`src/rtl/decode_queue_pkg.sv`:
```
// Shared decode-stage types, opcode constants and the combinational instruction decoder.
package decode_pkg;

  typedef logic [4:0] regind_t;

  localparam regind_t    REG_PC   = 5'd31;
  localparam logic [3:0] OP_OR    = 4'd10;
  localparam logic [3:0] OP_MEMOP = 4'd14;
  localparam logic [3:0] OP_CX    = 4'd15;

  typedef enum logic [1:0] {
    ADJ_ADD   = 2'd0,
    ADJ_LEFT  = 2'd1,
    ADJ_RIGHT = 2'd2,
    ADJ_ARITH = 2'd3
  } adj_t;

  typedef enum logic {ST_RUN = 1'b0, ST_SQUASH = 1'b1} state_t;

  // value is held at 32 bits; the top sign-extends it to XLEN.
  typedef struct packed {
    logic        is_valid;
    logic [3:0]  operation;
    regind_t     dst;
    regind_t     left;
    regind_t     right;
    regind_t     addr;
    adj_t        adj_op;
    logic [31:0] value;
    logic        rd_mem;
    logic        wr_mem;
    logic        pc_chg;
  } dec_t;

  function automatic dec_t decode(input logic [31:0] instr, input logic [3:0] flags);
    dec_t d;
    d.is_valid  = instr[31] == (|(instr[30:27] & flags));
    d.operation = instr[26:23];
    d.dst       = instr[22:18];
    d.left      = instr[16:12];
    d.right     = instr[11:7];
    d.addr      = instr[15:11];
    d.adj_op    = adj_t'(instr[6:5]);
    d.value     = '0;
    d.rd_mem    = 1'b0;
    d.wr_mem    = 1'b0;
    case (instr[26:23])
      OP_MEMOP: begin
        d.left      = '0;
        d.right     = '0;
        d.operation = OP_OR;
        d.adj_op    = ADJ_ADD;
        case (instr[17:16])
          2'd0: begin
            d.rd_mem = 1'b1;
            d.value  = {{21{instr[10]}}, instr[10:0]};
          end
          2'd1: d.value = {{16{instr[15]}}, instr[15:0]};
          2'd2: begin
            d.left  = instr[22:18];
            d.value = {{16{instr[15]}}, instr[15:0]};
          end
          default: begin
            d.wr_mem = 1'b1;
            d.left   = instr[22:18];
            d.adj_op = ADJ_LEFT;
            d.value  = {{21{instr[10]}}, instr[10:0]};
          end
        endcase
      end
      OP_CX: begin
        d.rd_mem = 1'b1;
        d.wr_mem = 1'b1;
        d.addr   = instr[6:2];
        d.adj_op = ADJ_ADD;
      end
      default: begin
        if (instr[17]) begin
          d.value = {{27{instr[4]}}, instr[4:0]};
        end else begin
          d.right  = '0;
          d.adj_op = ADJ_ADD;
          d.value  = {{20{instr[11]}}, instr[11:0]};
        end
      end
    endcase
    // Pure stores never redirect; loads (including cx) into PC do.
    d.pc_chg = d.is_valid && (!d.wr_mem || d.rd_mem) && (d.dst == REG_PC);
    return d;
  endfunction

endpackage

```
`src/rtl/decode_queue_fifo.sv`:
```
// Count-based circular FIFO with a synchronous clear; a push in the clear cycle lands in slot 0.
module decode_queue_fifo #(
  parameter int W     = 64,
  parameter int DEPTH = 4
) (
  input  logic         clock,
  input  logic         reset_n,
  input  logic         clear,
  input  logic         push,
  input  logic [W-1:0] wdata,
  input  logic         pop,
  output logic [W-1:0] rdata,
  output logic         empty,
  output logic         full
);

  localparam int AW = $clog2(DEPTH);

  logic [W-1:0]  mem [DEPTH];
  logic [AW-1:0] wr_ptr, rd_ptr;
  logic [AW:0]   count;

  assign rdata = mem[rd_ptr];
  assign empty = (count == '0);
  assign full  = (count == (AW+1)'(DEPTH));

  always_ff @(posedge clock) begin
    if (push) mem[clear ? '0 : wr_ptr] <= wdata;
  end

  always_ff @(posedge clock or negedge reset_n) begin
    if (!reset_n) begin
      wr_ptr <= '0;
      rd_ptr <= '0;
      count  <= '0;
    end else if (clear) begin
      wr_ptr <= push ? AW'(1) : '0;
      rd_ptr <= '0;
      count  <= (AW+1)'(push);
    end else begin
      wr_ptr <= wr_ptr + AW'(push);
      rd_ptr <= rd_ptr + AW'(pop);
      count  <= count + (AW+1)'(push) - (AW+1)'(pop);
    end
  end

endmodule

```
`src/rtl/decode_queue.sv`:
```
// Decode stage: instruction queue feeding a registered read-stage bundle, with wrong-path squash.
module decode_queue
  import decode_pkg::*;
#(
  parameter int XLEN  = 32,
  parameter int DEPTH = 4
) (
  input  logic            clock,
  input  logic            reset_n,
  input  logic            in_valid,
  input  logic [31:0]     in_instruction,
  input  logic [XLEN-1:0] in_pc,
  output logic            in_ready,
  input  logic [3:0]      flags,
  input  logic            flush,
  input  logic            redirect,
  output logic            out_valid,
  input  logic            out_ready,
  output logic            out_is_valid,
  output logic [XLEN-1:0] out_pc,
  output logic [3:0]      out_operation,
  output logic [4:0]      out_destination_register,
  output logic [4:0]      out_left_register,
  output logic [4:0]      out_right_register,
  output logic [4:0]      out_address_register,
  output logic [1:0]      out_adjustment_operation,
  output logic [XLEN-1:0] out_adjustment_value,
  output logic            out_is_reading_memory,
  output logic            out_is_writing_memory,
  output logic            out_is_pc_changing
);

  typedef struct packed {
    logic [31:0]     instr;
    logic [XLEN-1:0] pc;
  } entry_t;

  typedef struct packed {
    dec_t            dec;
    logic [XLEN-1:0] pc;
    logic [XLEN-1:0] value;
  } bundle_t;

  entry_t                 head, wr_entry;
  dec_t                   head_dec;
  logic signed [XLEN-1:0] head_value;
  bundle_t                out_q;
  state_t                 state;
  logic                   q_empty, q_full;
  logic                   load, accept, squash_edge, q_clear;

  assign wr_entry = '{instr: in_instruction, pc: in_pc};

  decode_queue_fifo #(.W($bits(entry_t)), .DEPTH(DEPTH)) u_fifo (
    .clock   (clock),
    .reset_n (reset_n),
    .clear   (q_clear),
    .push    (accept),
    .wdata   (wr_entry),
    .pop     (load),
    .rdata   (head),
    .empty   (q_empty),
    .full    (q_full)
  );

  assign head_dec   = decode(head.instr, flags);
  assign head_value = $signed(head_dec.value);

  // In SQUASH fetch is always ready: anything it sends is wrong-path and dropped.
  assign in_ready    = !q_full || (state == ST_SQUASH);
  assign load        = (state == ST_RUN) && !q_empty && (!out_valid || out_ready) && !flush && !redirect;
  assign squash_edge = load && head_dec.pc_chg;
  assign accept      = in_valid && in_ready &&
                       (redirect || ((state == ST_RUN) && !flush && !squash_edge));
  assign q_clear     = flush || redirect || squash_edge;

  always_ff @(posedge clock or negedge reset_n) begin
    if (!reset_n) begin
      state     <= ST_RUN;
      out_valid <= 1'b0;
      out_q     <= '0;
    end else begin
      if (flush && !redirect) state <= ST_SQUASH;
      else if (redirect)      state <= ST_RUN;
      else if (squash_edge)   state <= ST_SQUASH;

      if (flush) begin
        out_valid <= 1'b0;
      end else if (load) begin
        out_valid <= 1'b1;
        out_q     <= '{dec: head_dec, pc: head.pc, value: head_value};
      end else if (out_ready) begin
        out_valid <= 1'b0;
      end
    end
  end

  assign out_is_valid             = out_q.dec.is_valid;
  assign out_pc                   = out_q.pc;
  assign out_operation            = out_q.dec.operation;
  assign out_destination_register = out_q.dec.dst;
  assign out_left_register        = out_q.dec.left;
  assign out_right_register       = out_q.dec.right;
  assign out_address_register     = out_q.dec.addr;
  assign out_adjustment_operation = out_q.dec.adj_op;
  assign out_adjustment_value     = out_q.value;
  assign out_is_reading_memory    = out_q.dec.rd_mem;
  assign out_is_writing_memory    = out_q.dec.wr_mem;
  assign out_is_pc_changing       = out_q.dec.pc_chg;

endmodule

```
`config.mk`:
```
export PLATFORM = asap7
export DESIGN_NAME = decode_queue
export DESIGN_NICKNAME = d
export VERILOG_FILES = /design/src/rtl/decode_queue_pkg.sv /design/src/rtl/decode_queue_fifo.sv /design/src/rtl/decode_queue.sv
export SDC_FILE = /design/constraint.sdc
export NUM_CORES = 1
export LEC_CHECK = 0
export ABC_AREA = 1
export BUFFER_PORTS_ARGS = -buffer_cell BUFx2_ASAP7_75t_R
export CAP_MARGIN = 20
export CELL_PAD_IN_SITES_DETAIL_PLACEMENT = 0
export CELL_PAD_IN_SITES_GLOBAL_PLACEMENT = 1
export CORE_UTILIZATION = 52
export CORNER = BC
export DETAILED_ROUTE_END_ITERATION = 7
export PLACE_DENSITY = 0.9
export SKIP_LAST_GASP = 1
export SLEW_MARGIN = 40
export SYNTH_ARGS = -nofsm -noshare
export SYNTH_HDL_FRONTEND = slang
export SYNTH_SLANG_ARGS = --single-unit
```
`constraint.sdc`:
```
# times in ps, capacitances in fF
create_clock -name clock -period 680 [get_ports clock]
set_clock_uncertainty 10 [all_clocks]
set_input_delay 34 -clock clock [delete_from_list [all_inputs] [get_ports clock]]
set_output_delay 34 -clock clock [all_outputs]
set_load 2 [all_outputs]
```
==> flow_metrics.tcl, run 1 <==
set metrics [dict create \
    status "finished clean" \
    worstPathArrival_ps 641 \
    synth.avg_cell_area_um2 0.127 \
    r2r_end "u_fifo.mem[3][27]" \
    path_buf_inv 4 \
    whs_path_depth 5 \
    slew_headroom_pct 42.2 \
    ff2ff_setup_slack_ps 79 \
    clkPwrFrac_pct 23.5 \
    dp_hpwl_um 3390 \
    p_leak_nw 170 \
    switching_share_pct 32.1 \
    synth_top_area_share_pct 28.7 \
    synth.yosys.seq_area_share_pct 41.4 \
    antennaDiodeCount 0 \
    crit_start "u_fifo.rd_ptr[1]" \
    p_seq_share_pct 46.8 \
    crit_type "flip-flop to flip-flop" \
    io_pins 170 \
    grt_max_degree 117 \
    synth_xor_area_share_pct 0.308 \
    dieArea_um2 594 \
    avgViaCountPerCell 7.11 \
    synth_comb_area_leader "compound AO/OA/AOI/OAI gates" \
    drt_pass1_iterations 4 \
    drt_iter0_drc 262 \
    period_share_pct 88.4 \
    crit_path_max_fanout 44 \
    coreArea_um2 494 \
    drt-total-wl_um 5530 \
    routed-via-count 18433 \
    yosysWarnings 1 \
    worstSetupStartpointType "flip-flop" \
    synth_cell_types 33 \
    p_sw_mw 0.743 \
    holdCritPathClass "input port to flip-flop" \
    final_antenna_net_count 0 \
    m3_length_um 2820 \
    die_x_um 24.4 \
    drc 0 \
    worst_ir_drop_vdd_mv 2.97 \
    powerDensity_nw_per_um2 7800 \
    cts.sinks 343 \
    portBuffers 169 \
    gp_congestion 0.544 \
    crit_chain "INVx2 > BUFx3 > AO21x1 > OAI22x1 > NOR2x1 > NAND3x1 > NOR2x1 > AOI21x1 > NAND2x2 > INVx3 > NAND2x2 > BUFx6f > OAI21x1" \
    clk_pin_slew_ps 14 \
    tightest_slew_ps 185 \
    cts_tree "built" \
    highest_layer "M5" \
    rows 82 \
    p_int_mw 1.57 \
    end_kind "flip-flop" \
    cts_buffers 19 \
    fin_tns_setup_ps 0 \
    r2r.worst_path.cells 13 \
    synth_area_leaders "DFFHQNx1 29%, OAI21x1 21%, DFFASRHQNx1 13%, INVx1 7.1%, AO21x1 7.0%" \
    slowest_stage "INVx3" \
    clk-insertion-delay-late_ps 68 \
    grt_overflow_total 0 \
    wire_per_inst_um 2.14 \
    setup_slack_ps 78.7 \
    rr_startpoint "u_fifo.rd_ptr[1]" \
    placed_cell_area_um2 271 \
    p_comb_share_pct 29.7 \
    finalSetupViolations 0 \
    grt_pass1_vias 17243 \
    syn_area_um2 260 \
    routedLengthm2_um 2040 \
    synth_cells 2045 \
    ctsRootBufferMaster "BUFx8" \
    cts_buffer_depth 3 \
    yosys.area.top_type "DFFHQNx1" \
    synth-simple-area-share_pct 12.3 \
    ys_seq_elements 343 \
    hold_viol 0 \
    fin_area_um2 297 \
    post-route-min-period_ps 601 \
    slew_violations 0 \
    start_util_pct 52.7 \
    grt_usage_pct 11.3 \
    synth_compound_area_share_pct 33.8 \
    grt_pass1_wl_um 8760 \
    drive_above_1_share_pct 21.8 \
    synthAdderAreaFrac_pct 0.0785 \
    area_growth_pct 14.2 \
    critPathMaxStageDelay_ps 66 \
    cp.required_ps 720 \
    fmax_mhz 1660 \
    layout.nets 2490 \
    route.m4.wl_um 556 \
    cp_top_family "buffers and inverters" \
    dp_slack_ps 110 \
    dieHeight_um 24.4 \
    rsz0062_at_grt "no" \
    endpoint "u_fifo.mem[3][27]" \
    timing.max_cap.violations 0 \
    cp_num_cells 13 \
    htreeDepth 1 \
]
## Yosys cell counts (all sizes together)
cell type and instances:
OAI21 463, INV 427, DFFHQN 256, AO21 209, BUF 165, NAND2 109
DFFASRHQN 87, NOR2 72, NAND3 67, AOI21 45, AND3 37, OA21 31
AO22 13, AND2 11, OAI22 10, AOI22 9, AOI211 6, AO221 5
OR4 5, XOR2 5, AO32 3, OA22 3, OR2 3, FA 1
NOR3 1, OA211 1, TIEHI 1
## per-layer routing
metal | vias up | track usage [%]
M7 | - | 0
M6 | 0 | 0
M5 | 0 | 1.41
M4 | 101 | 1.94
M3 | 982 | 24.5
M2 | 10176 | 26.6
M1 | 7174 | -
## how the worst min path moves through the flow
stage	start	end
6_report	in_instruction[17]	u_fifo.mem[0][49]
5_1_grt	in_instruction[5]	u_fifo.mem[0][37]
4_1_cts	in_instruction[19]	u_fifo.mem[1][51]
3_5_place_dp	out_address_register[1]	out_address_register[1]
3_3_place_gp	out_address_register[1]	out_address_register[1]
2_1_floorplan	reset_n	out_address_register[0]
## power groups by stage
stage	clock [mW]	sequential [mW]	combinational [mW]
after floorplan	0	1.09	0.514
after detailed placement	0	1.11	0.658
after CTS	0.548	1.08	0.688
after global placement	0	1.10	0.651
final	0.545	1.08	0.688
after global routing	0.569	1.09	0.726
## layout make-up
cell class / instances / area (um2)
multi-input combinational: 1109 / 121
clock buffer: 31 / 7.04
tap: 164 / 4.78
clock inverter: 2 / 0.175
tie: 87 / 3.81
sequential: 343 / 108
fill: 2623 / 197
inverter: 427 / 18.8
timing repair buffer: 428 / 33.7
## repair_timing
item,4_1_cts,5_1_grt
resized for setup,0,0
setup buffers,0,0
hold endpoints to repair,297,15
hold buffers,220,10
## layout by cell type (no fill, tap or decap), drive strengths merged
master,count
AO32,3
TIEHI,87
OAI21,463
INV,429
AOI211,6
NAND3,67
AND2,11
NAND2,109
AO22,13
AOI22,9
OA21,31
AO21,209
OAI22,10
DFFHQN,256
FA,1
AOI21,45
AO221,5
OR2,3
OR4,5
XOR2,5
NOR3,1
AND3,37
BUF,459
OA22,3
OA211,1
DFFASRHQN,87
NOR2,72
## cells by family after synthesis
family          Yosys count
compound gates          798
buf+inv                 592
flops                   343
simple gates            305
xor+xnor                  5
fa+ha+maj                 1
other cells               1
## worst register-to-register path, stage delays in order (launching register included)
cell and delay [ps]:
DFFASRHQNx1 49, INVx2 50, BUFx3 64, AO21x1 26, OAI22x1 16, NOR2x1 19, NAND3x1 16, NOR2x1 17
AOI21x1 30, NAND2x2 47, INVx3 68, NAND2x2 69, BUFx6f 44, OAI21x1 57
## registers in the layout, indices dropped and copies added, names as in the netlist, 2 cells and up
| register | flops |
|---|---|
| u_fifo.mem | 256 |
| out_pc | 32 |
| out_adjustment_value | 16 |
| out_address_register | 5 |
| out_destination_register | 5 |
| out_left_register | 5 |
| out_right_register | 5 |
| out_operation | 4 |
| u_fifo.count | 3 |
| out_adjustment_operation | 2 |
| u_fifo.rd_ptr | 2 |
| u_fifo.wr_ptr | 2 |
## through the flow
stage	utilization, %	std cells	hold WS (ps)	power, mW
global route	60.1	2591	0.209	2.39
global placement	54.9	2322	28.7	1.76
finish	60.1	2591	1.36	2.32
CTS	59.6	2575	0.0667	2.32
floorplan	-	2131	7.10	1.61
detailed placement	54.9	2322	29.3	1.77
Note: power is estimated with default switching activity, not from simulation.
==> run 2, diff against run 1 <==
CORE_UTILIZATION = 48   (was 52)
CTS_BUF_LIST = BUFx16f_ASAP7_75t_R   (was default)
PLACE_DENSITY = 0.84   (was 0.9)
clock period = 620 ps   (was 680 ps; I/O delays follow)
==> run 2 against run 1 <==
  * The run now ends with negative hold slack unresolved
  * Register-to-register slack gained 6 ps
  * Sequential share of layout area is 0.59 points higher
  * Routed wire length grew 0.16%
  * Largest cell class unchanged
==> flow_metrics.tcl, run 2 (synthesized netlist as in run 1, its figures left out) <==
set metrics [dict create \
    status "finished, violations left" \
    violations "negative hold slack" \
    htreeDepth 1 \
    cp_top_family "simple AND/OR/NAND/NOR gates" \
    cpMostUsedCell "NOR2x1" \
    path_buf_inv 3 \
    rr_startpoint "u_fifo.rd_ptr[0]" \
    portBuffers 169 \
    coreArea_um2 533 \
    layout.nets 2416 \
    cts_buffer_depth 3 \
    finalSetupViolations 0 \
    start_util_pct 48.8 \
    final_antenna_net_count 0 \
    p_seq_share_pct 47.0 \
    slew_headroom_pct 29.8 \
    antennaDiodeCount 0 \
    slew_violations 0 \
    worstPathArrival_ps 566 \
    period_share_pct 86.3 \
    post-route-min-period_ps 535 \
    end_kind "flip-flop" \
    drt-total-wl_um 5540 \
    cts.sinks 343 \
    dieHeight_um 25.3 \
    tightest_slew_ps 225 \
    p_comb_share_pct 29.5 \
    io_pins 170 \
    cts_tree "built" \
    dieArea_um2 639 \
    cts_buffers 19 \
    largest_register_ff_count 256 \
    crit_chain "INVx3 > NOR2x1 > OAI22x1 > NOR2x1 > NAND3x1 > NOR2x1 > AOI21x1 > NAND2x2 > BUFx3 > OR2x2 > BUFx6f > OAI21x1" \
    area_growth_pct 12.3 \
    gp_congestion 0.538 \
    crit_path_max_fanout 64 \
    avgViaCountPerCell 7.15 \
    final_cell_mix "463 x OAI21x1, 430 x INVx1, 323 x BUFx2, 256 x DFFHQNx1, 209 x AO21x1" \
    fmax_mhz 1870 \
    holdCritPathClass "input port to async pin" \
    rows 85 \
    rsz0062_at_grt "no" \
    grt_usage_pct 10.4 \
    critPathMaxStageDelay_ps 72 \
    setup_slack_ps 84.9 \
    hold_viol 1 \
    grt_overflow_total 0 \
    ctsRootBufferMaster "BUFx16f" \
    routed-via-count 18052 \
    p_leak_nw 166 \
    powerDensity_nw_per_um2 8640 \
    clk_pin_slew_ps 13 \
    worst_ir_drop_vdd_mv 2.68 \
    cts_setup_buffers 0 \
    clk-insertion-delay-late_ps 57 \
    grt_pass1_wl_um 8730 \
    layout.cells.non_filler 2523 \
    die_x_um 25.3 \
    drc 0 \
    dp_hpwl_um 3420 \
    crit_start "u_fifo.rd_ptr[0]" \
    clkPwrFrac_pct 23.6 \
    whs_ps -0.0835 \
    p_int_mw 1.71 \
    switching_share_pct 32.4 \
    slowest_stage "OR2x2" \
    grt_max_degree 117 \
    worstSetupStartpointType "flip-flop" \
    crit_type "flip-flop to flip-flop" \
    cp.required_ps 651 \
    wire_per_inst_um 2.20 \
    drive_above_1_share_pct 19.0 \
    drt_iter0_drc 288 \
    final_common_cell "OAI21x1" \
    fin_tns_setup_ps 0 \
    dp_slack_ps 116 \
    regMostFlops "u_fifo.mem" \
    dp.cells 2327 \
    num-fill-cells 2787 \
    grt_pass1_vias 16772 \
    p_sw_mw 0.819 \
    drt_pass1_iterations 6 \
    timing.max_cap.violations 0 \
]
==> run 2: worst paths after layout <==
check	slack (ps)	depth (start not counted)	endpoint
max reg2reg	85	12	u_fifo.mem[2][32]
max	85	12	u_fifo.mem[2][32]
min	-0.08	2	out_pc[1]
min in group clock	4	5	u_fifo.mem[0][34]
min reg2reg	29	1	out_pc[27]
max in group asynchronous	507	3	out_right_register[1]
==> run 2: worst reg2reg max path, stage by stage (launching register included) <==
cell and delay, ps:
DFFASRHQNx1 51, INVx3 62, NOR2x1 41, OAI22x1 27
NOR2x1 21, NAND3x1 14, NOR2x1 17, AOI21x1 29
NAND2x2 14, BUFx3 46, OR2x2 77, BUFx6f 40
OAI21x1 71
==> run 2: repair_timing <==
item                      4_1_cts  5_1_grt
hold endpoints to repair      294        0
gates resized for setup         0        0
hold buffers                  154        0
==> run 2: power by group through the flow <==
stage	logic (mW)	registers, mW	clock network (mW)
2_1_floorplan	0.564	1.20	0
3_3_place_gp	0.719	1.21	0
3_5_place_dp	0.725	1.21	0
4_1_cts	0.748	1.19	0.600
5_1_grt	0.785	1.19	0.624
6_report	0.744	1.19	0.595
==> run 2: cell type report <==
cell class	instances	area, um2	share of cell area (%)
clock buffers	20	6.42	2.20
clock inverters	13	0.685	0.235
inverters	427	18.8	6.43
multi-input cells	1109	121	41.4
flip-flops and latches	343	108	36.8
well taps	170	4.96	1.70
tie cells	87	3.81	1.30
repair buffers	354	28.9	9.88
==> run 2: metal layers <==
layer	wire [um]	global-route usage, %	up-vias
M4	525	1.79	104
M7	0	0	-
M1	-	-	7026
M2	2140	25.0	9974
M3	2780	22.3	948
M6	0	0	0
M5	96	1.44	0
==> run 2: per-stage QoR <==
stage	power (mW)	instance area [um2]	util [%]
detailed placement	1.94	271	50.9
global route	2.60	292	54.8
global placement	1.93	271	50.9
floorplan	1.76	264	-
CTS	2.54	290	54.3
finish	2.53	292	54.8
==> run 3, diff against run 2 <==
BUFFER_PORTS_ARGS = default   (was -buffer_cell BUFx2_ASAP7_75t_R)
CELL_PAD_IN_SITES_DETAIL_PLACEMENT = default   (was 0)
CELL_PAD_IN_SITES_GLOBAL_PLACEMENT = default   (was 1)
CORE_UTILIZATION = 61   (was 48)
DONT_BUFFER_PORTS = 1   (was default)
PLACE_DENSITY = 0.81   (was 0.84)
SYNTH_HIERARCHICAL = 1   (was default)
SYNTH_MINIMUM_KEEP_SIZE = 0   (was default)
==> run 3 against run 2 <==
  * The run ends with negative setup slack unresolved
  * Final cell count grew 2.8%
  * Setup slack lost 120 ps
  * Power grew 2.5%
  * Hold slack gained 4.2 ps
  * First-iteration DRC count grew 12%
  * Maximum frequency shrank 18%
  * Via count grew 2.2%
  * Area after synthesis grew 3.2%
  * Die area shrank 17%
  * Clock-buffer cell count shrank 1
  * Critical path type unchanged
  * Largest cell class unchanged
==> flow_metrics.tcl, run 3 <==
set metrics [dict create \
    yosys_most_used_dff "DFFHQNx1" \
    hold_viol 0 \
    routedLengthm2_um 1960 \
    setup_slack_ps -31.9 \
    powerDensity_nw_per_um2 8560 \
    cts_buffer_depth 3 \
    die_x_um 23.0 \
    multi_input_area_um2 130 \
    synth.yosys.seq_area_share_pct 40.1 \
    period_share_pct 105 \
    routed-via-count 18453 \
    drt_pass1_iterations 4 \
    violations "negative setup slack" \
    cts.sinks 343 \
    ctsRootBufferMaster "BUFx16f" \
    worstPathArrival_ps 694 \
    dp_slack_ps 66.6 \
    wire_per_inst_um 2.12 \
    worst_ir_drop_vdd_mv 3.85 \
    dp.cells 2177 \
    slew_headroom_pct 9.82 \
    clk_pin_slew_ps 15 \
    dieArea_um2 528 \
    clk-insertion-delay-late_ps 59 \
    final_common_cell "BUFx2" \
    synth-async-reset-ratio_pct 25.4 \
    final_antenna_net_count 0 \
    post-route-min-period_ps 652 \
    cts_buffers 19 \
    fmax_mhz 1530 \
    end_kind "flip-flop" \
    cp_num_cells 19 \
    grt_max_degree 110 \
    finalSetupViolations 12 \
    htreeDepth 1 \
    drt-total-wl_um 5510 \
    layout.cells.non_filler 2594 \
    avgViaCountPerCell 7.11 \
    path_buf_inv 8 \
    seq_area_um2 108 \
    coreArea_um2 434 \
    timing.max_cap.violations 0 \
    start_util_pct 61.8 \
    crit_chain "BUFx4 > AND2x2 > OAI22x1 > INVx2 > NAND2x1 > NOR2x2 > AND2x2 > NOR2x1 > INVx1 > OR2x2 > NAND2x2 > NOR2x2 > BUFx8 > BUFx16f > BUFx16f > NAND3x1 > BUFx2 > NAND2x1 > BUFx2" \
    grt_pass1_wl_um 8780 \
    synth.avg_cell_area_um2 0.129 \
    dieHeight_um 23.0 \
    crit_type "flip-flop to flip-flop" \
    layout.nets 2502 \
    whs_path_depth 4 \
    drt_iter0_drc 323 \
    tightest_slew_ps 289 \
    yosysMostFrequentCell "INVx1" \
    drive_above_1_share_pct 23.2 \
    slew_violations 0 \
    ys_seq_elements 343 \
    cts_tree "built" \
    p_leak_nw 173 \
    rows 77 \
    r2r.worst_path.cells 19 \
    fin_util_pct 69.6 \
    largest_register_ff_count 256 \
    drc 0 \
    synth_cell_types 34 \
    cp.required_ps 662 \
    status "finished, violations left" \
    grt_pass1_vias 17350 \
    synth_top_area_share_pct 27.8 \
    yosysWarnings 33 \
    worstSetupStartpointType "flip-flop" \
    portBuffers 0 \
    grt_usage_pct 12.5 \
    critPathMaxStageDelay_ps 53 \
    regMostFlops "u_fifo/mem" \
    final_cell_mix "373 x BUFx2, 352 x INVx1, 267 x OAI21x1, 256 x DFFHQNx1, 254 x AO21x1" \
    m3_length_um 2840 \
    grt_overflow_total 0 \
    crit_path_max_fanout 125 \
    num-fill-cells 2098 \
    antennaDiodeCount 0 \
    gp_congestion 0.579 \
    holdCritPathClass "input port to flip-flop" \
    synth_cells 2084 \
    cp_top_family "simple AND/OR/NAND/NOR gates" \
    syn_area_um2 268 \
    route.m4.wl_um 578 \
    dp_hpwl_um 3260 \
    synth_area_leaders "DFFHQNx1 28%, DFFASRHQNx1 12%, OAI21x1 12%, AO21x1 8.3%, NAND3x1 7.9%" \
    slowest_stage "BUFx16f" \
    synth_top_cells_by_count "351 x INVx1, 267 x OAI21x1, 256 x DFFHQNx1" \
    yosys.area.top_type "DFFHQNx1" \
    fin_tns_setup_ps -139 \
    area_growth_pct 12.6 \
    io_pins 170 \
]
## run 3: cell families after synthesis
group | share of synthesized area (%)
AO/OA/AOI/OAI | 25.3
AND/OR/NAND/NOR | 22.9
buffers and inverters | 11.4
flip-flops | 40.1
XOR/XNOR | 0.239
other | 0.0326
adder cells (fa/ha/maj) | 0.0761
## run 3: worst paths after layout
| kind | start | endpoint | slack (ps) |
|---|---|---|---|
| setup / recovery | u_fifo/rd_ptr[0] | u_fifo/mem[3][11] | -32 |
| hold / removal | redirect | u_fifo/count[1] | 4 |
| setup reg to reg | u_fifo/rd_ptr[0] | u_fifo/mem[3][11] | -32 |
| hold reg to reg | out_is_pc_changing | out_is_pc_changing | 31 |
| max in group asynchronous | reset_n | out_pc[21] | 506 |
| min in group asynchronous | reset_n | out_destination_register[3] | 10 |
## run 3: repair_timing
| item | CTS | global route |
|---|---|---|
| setup buffers | 0 | 0 |
| hold endpoints to repair | 349 | 0 |
| setup endpoints to repair | 0 | 10 |
| hold buffers | 374 | 0 |
## run 3: stage by stage
stage	hold WS [ps]	power [mW]	instance area [um2]
6_report	4.10	2.59	302
3_5_place_dp	5.55	1.92	265
3_3_place_gp	7.79	1.90	265
2_1_floorplan	4.10	1.88	272
4_1_cts	0.0811	2.58	299
5_1_grt	0.501	2.66	302
## run 3: layout make-up
class                      count  area share (%)
inverter                     357            5.22
tie                           87            1.26
tap                          154            1.49
timing repair buffer         406            10.9
multi-input combinational   1213            43.1
sequential                   343            35.6
clock inverter                15           0.405
clock buffer                  19            2.02
## run 3: layer usage
metal / up-vias / track usage, % / share of wire [%]
M7: - / 0 / 0
M6: 0 / 0 / 0
M5: 0 / 2.07 / 2.4
M4: 137 / 2.20 / 10
M3: 1119 / 27.0 / 51
M2: 10010 / 29.4 / 36
M1: 7187 / - / -
## run 3: power by group
part           internal (mW)  switching, mW  total [mW]  leakage, nW
Clock                  0.291          0.309       0.600         6.89
Sequential              1.11         0.0949        1.20         48.5
Combinational          0.323          0.465       0.788          118
Total                   1.72          0.868        2.59          173
## run 3: worst min-delay path, delay by kind of cell
kind / cells / cell delay, ps
AND/OR/NAND/NOR: 3 / 40
buffers and inverters: 1 / 14
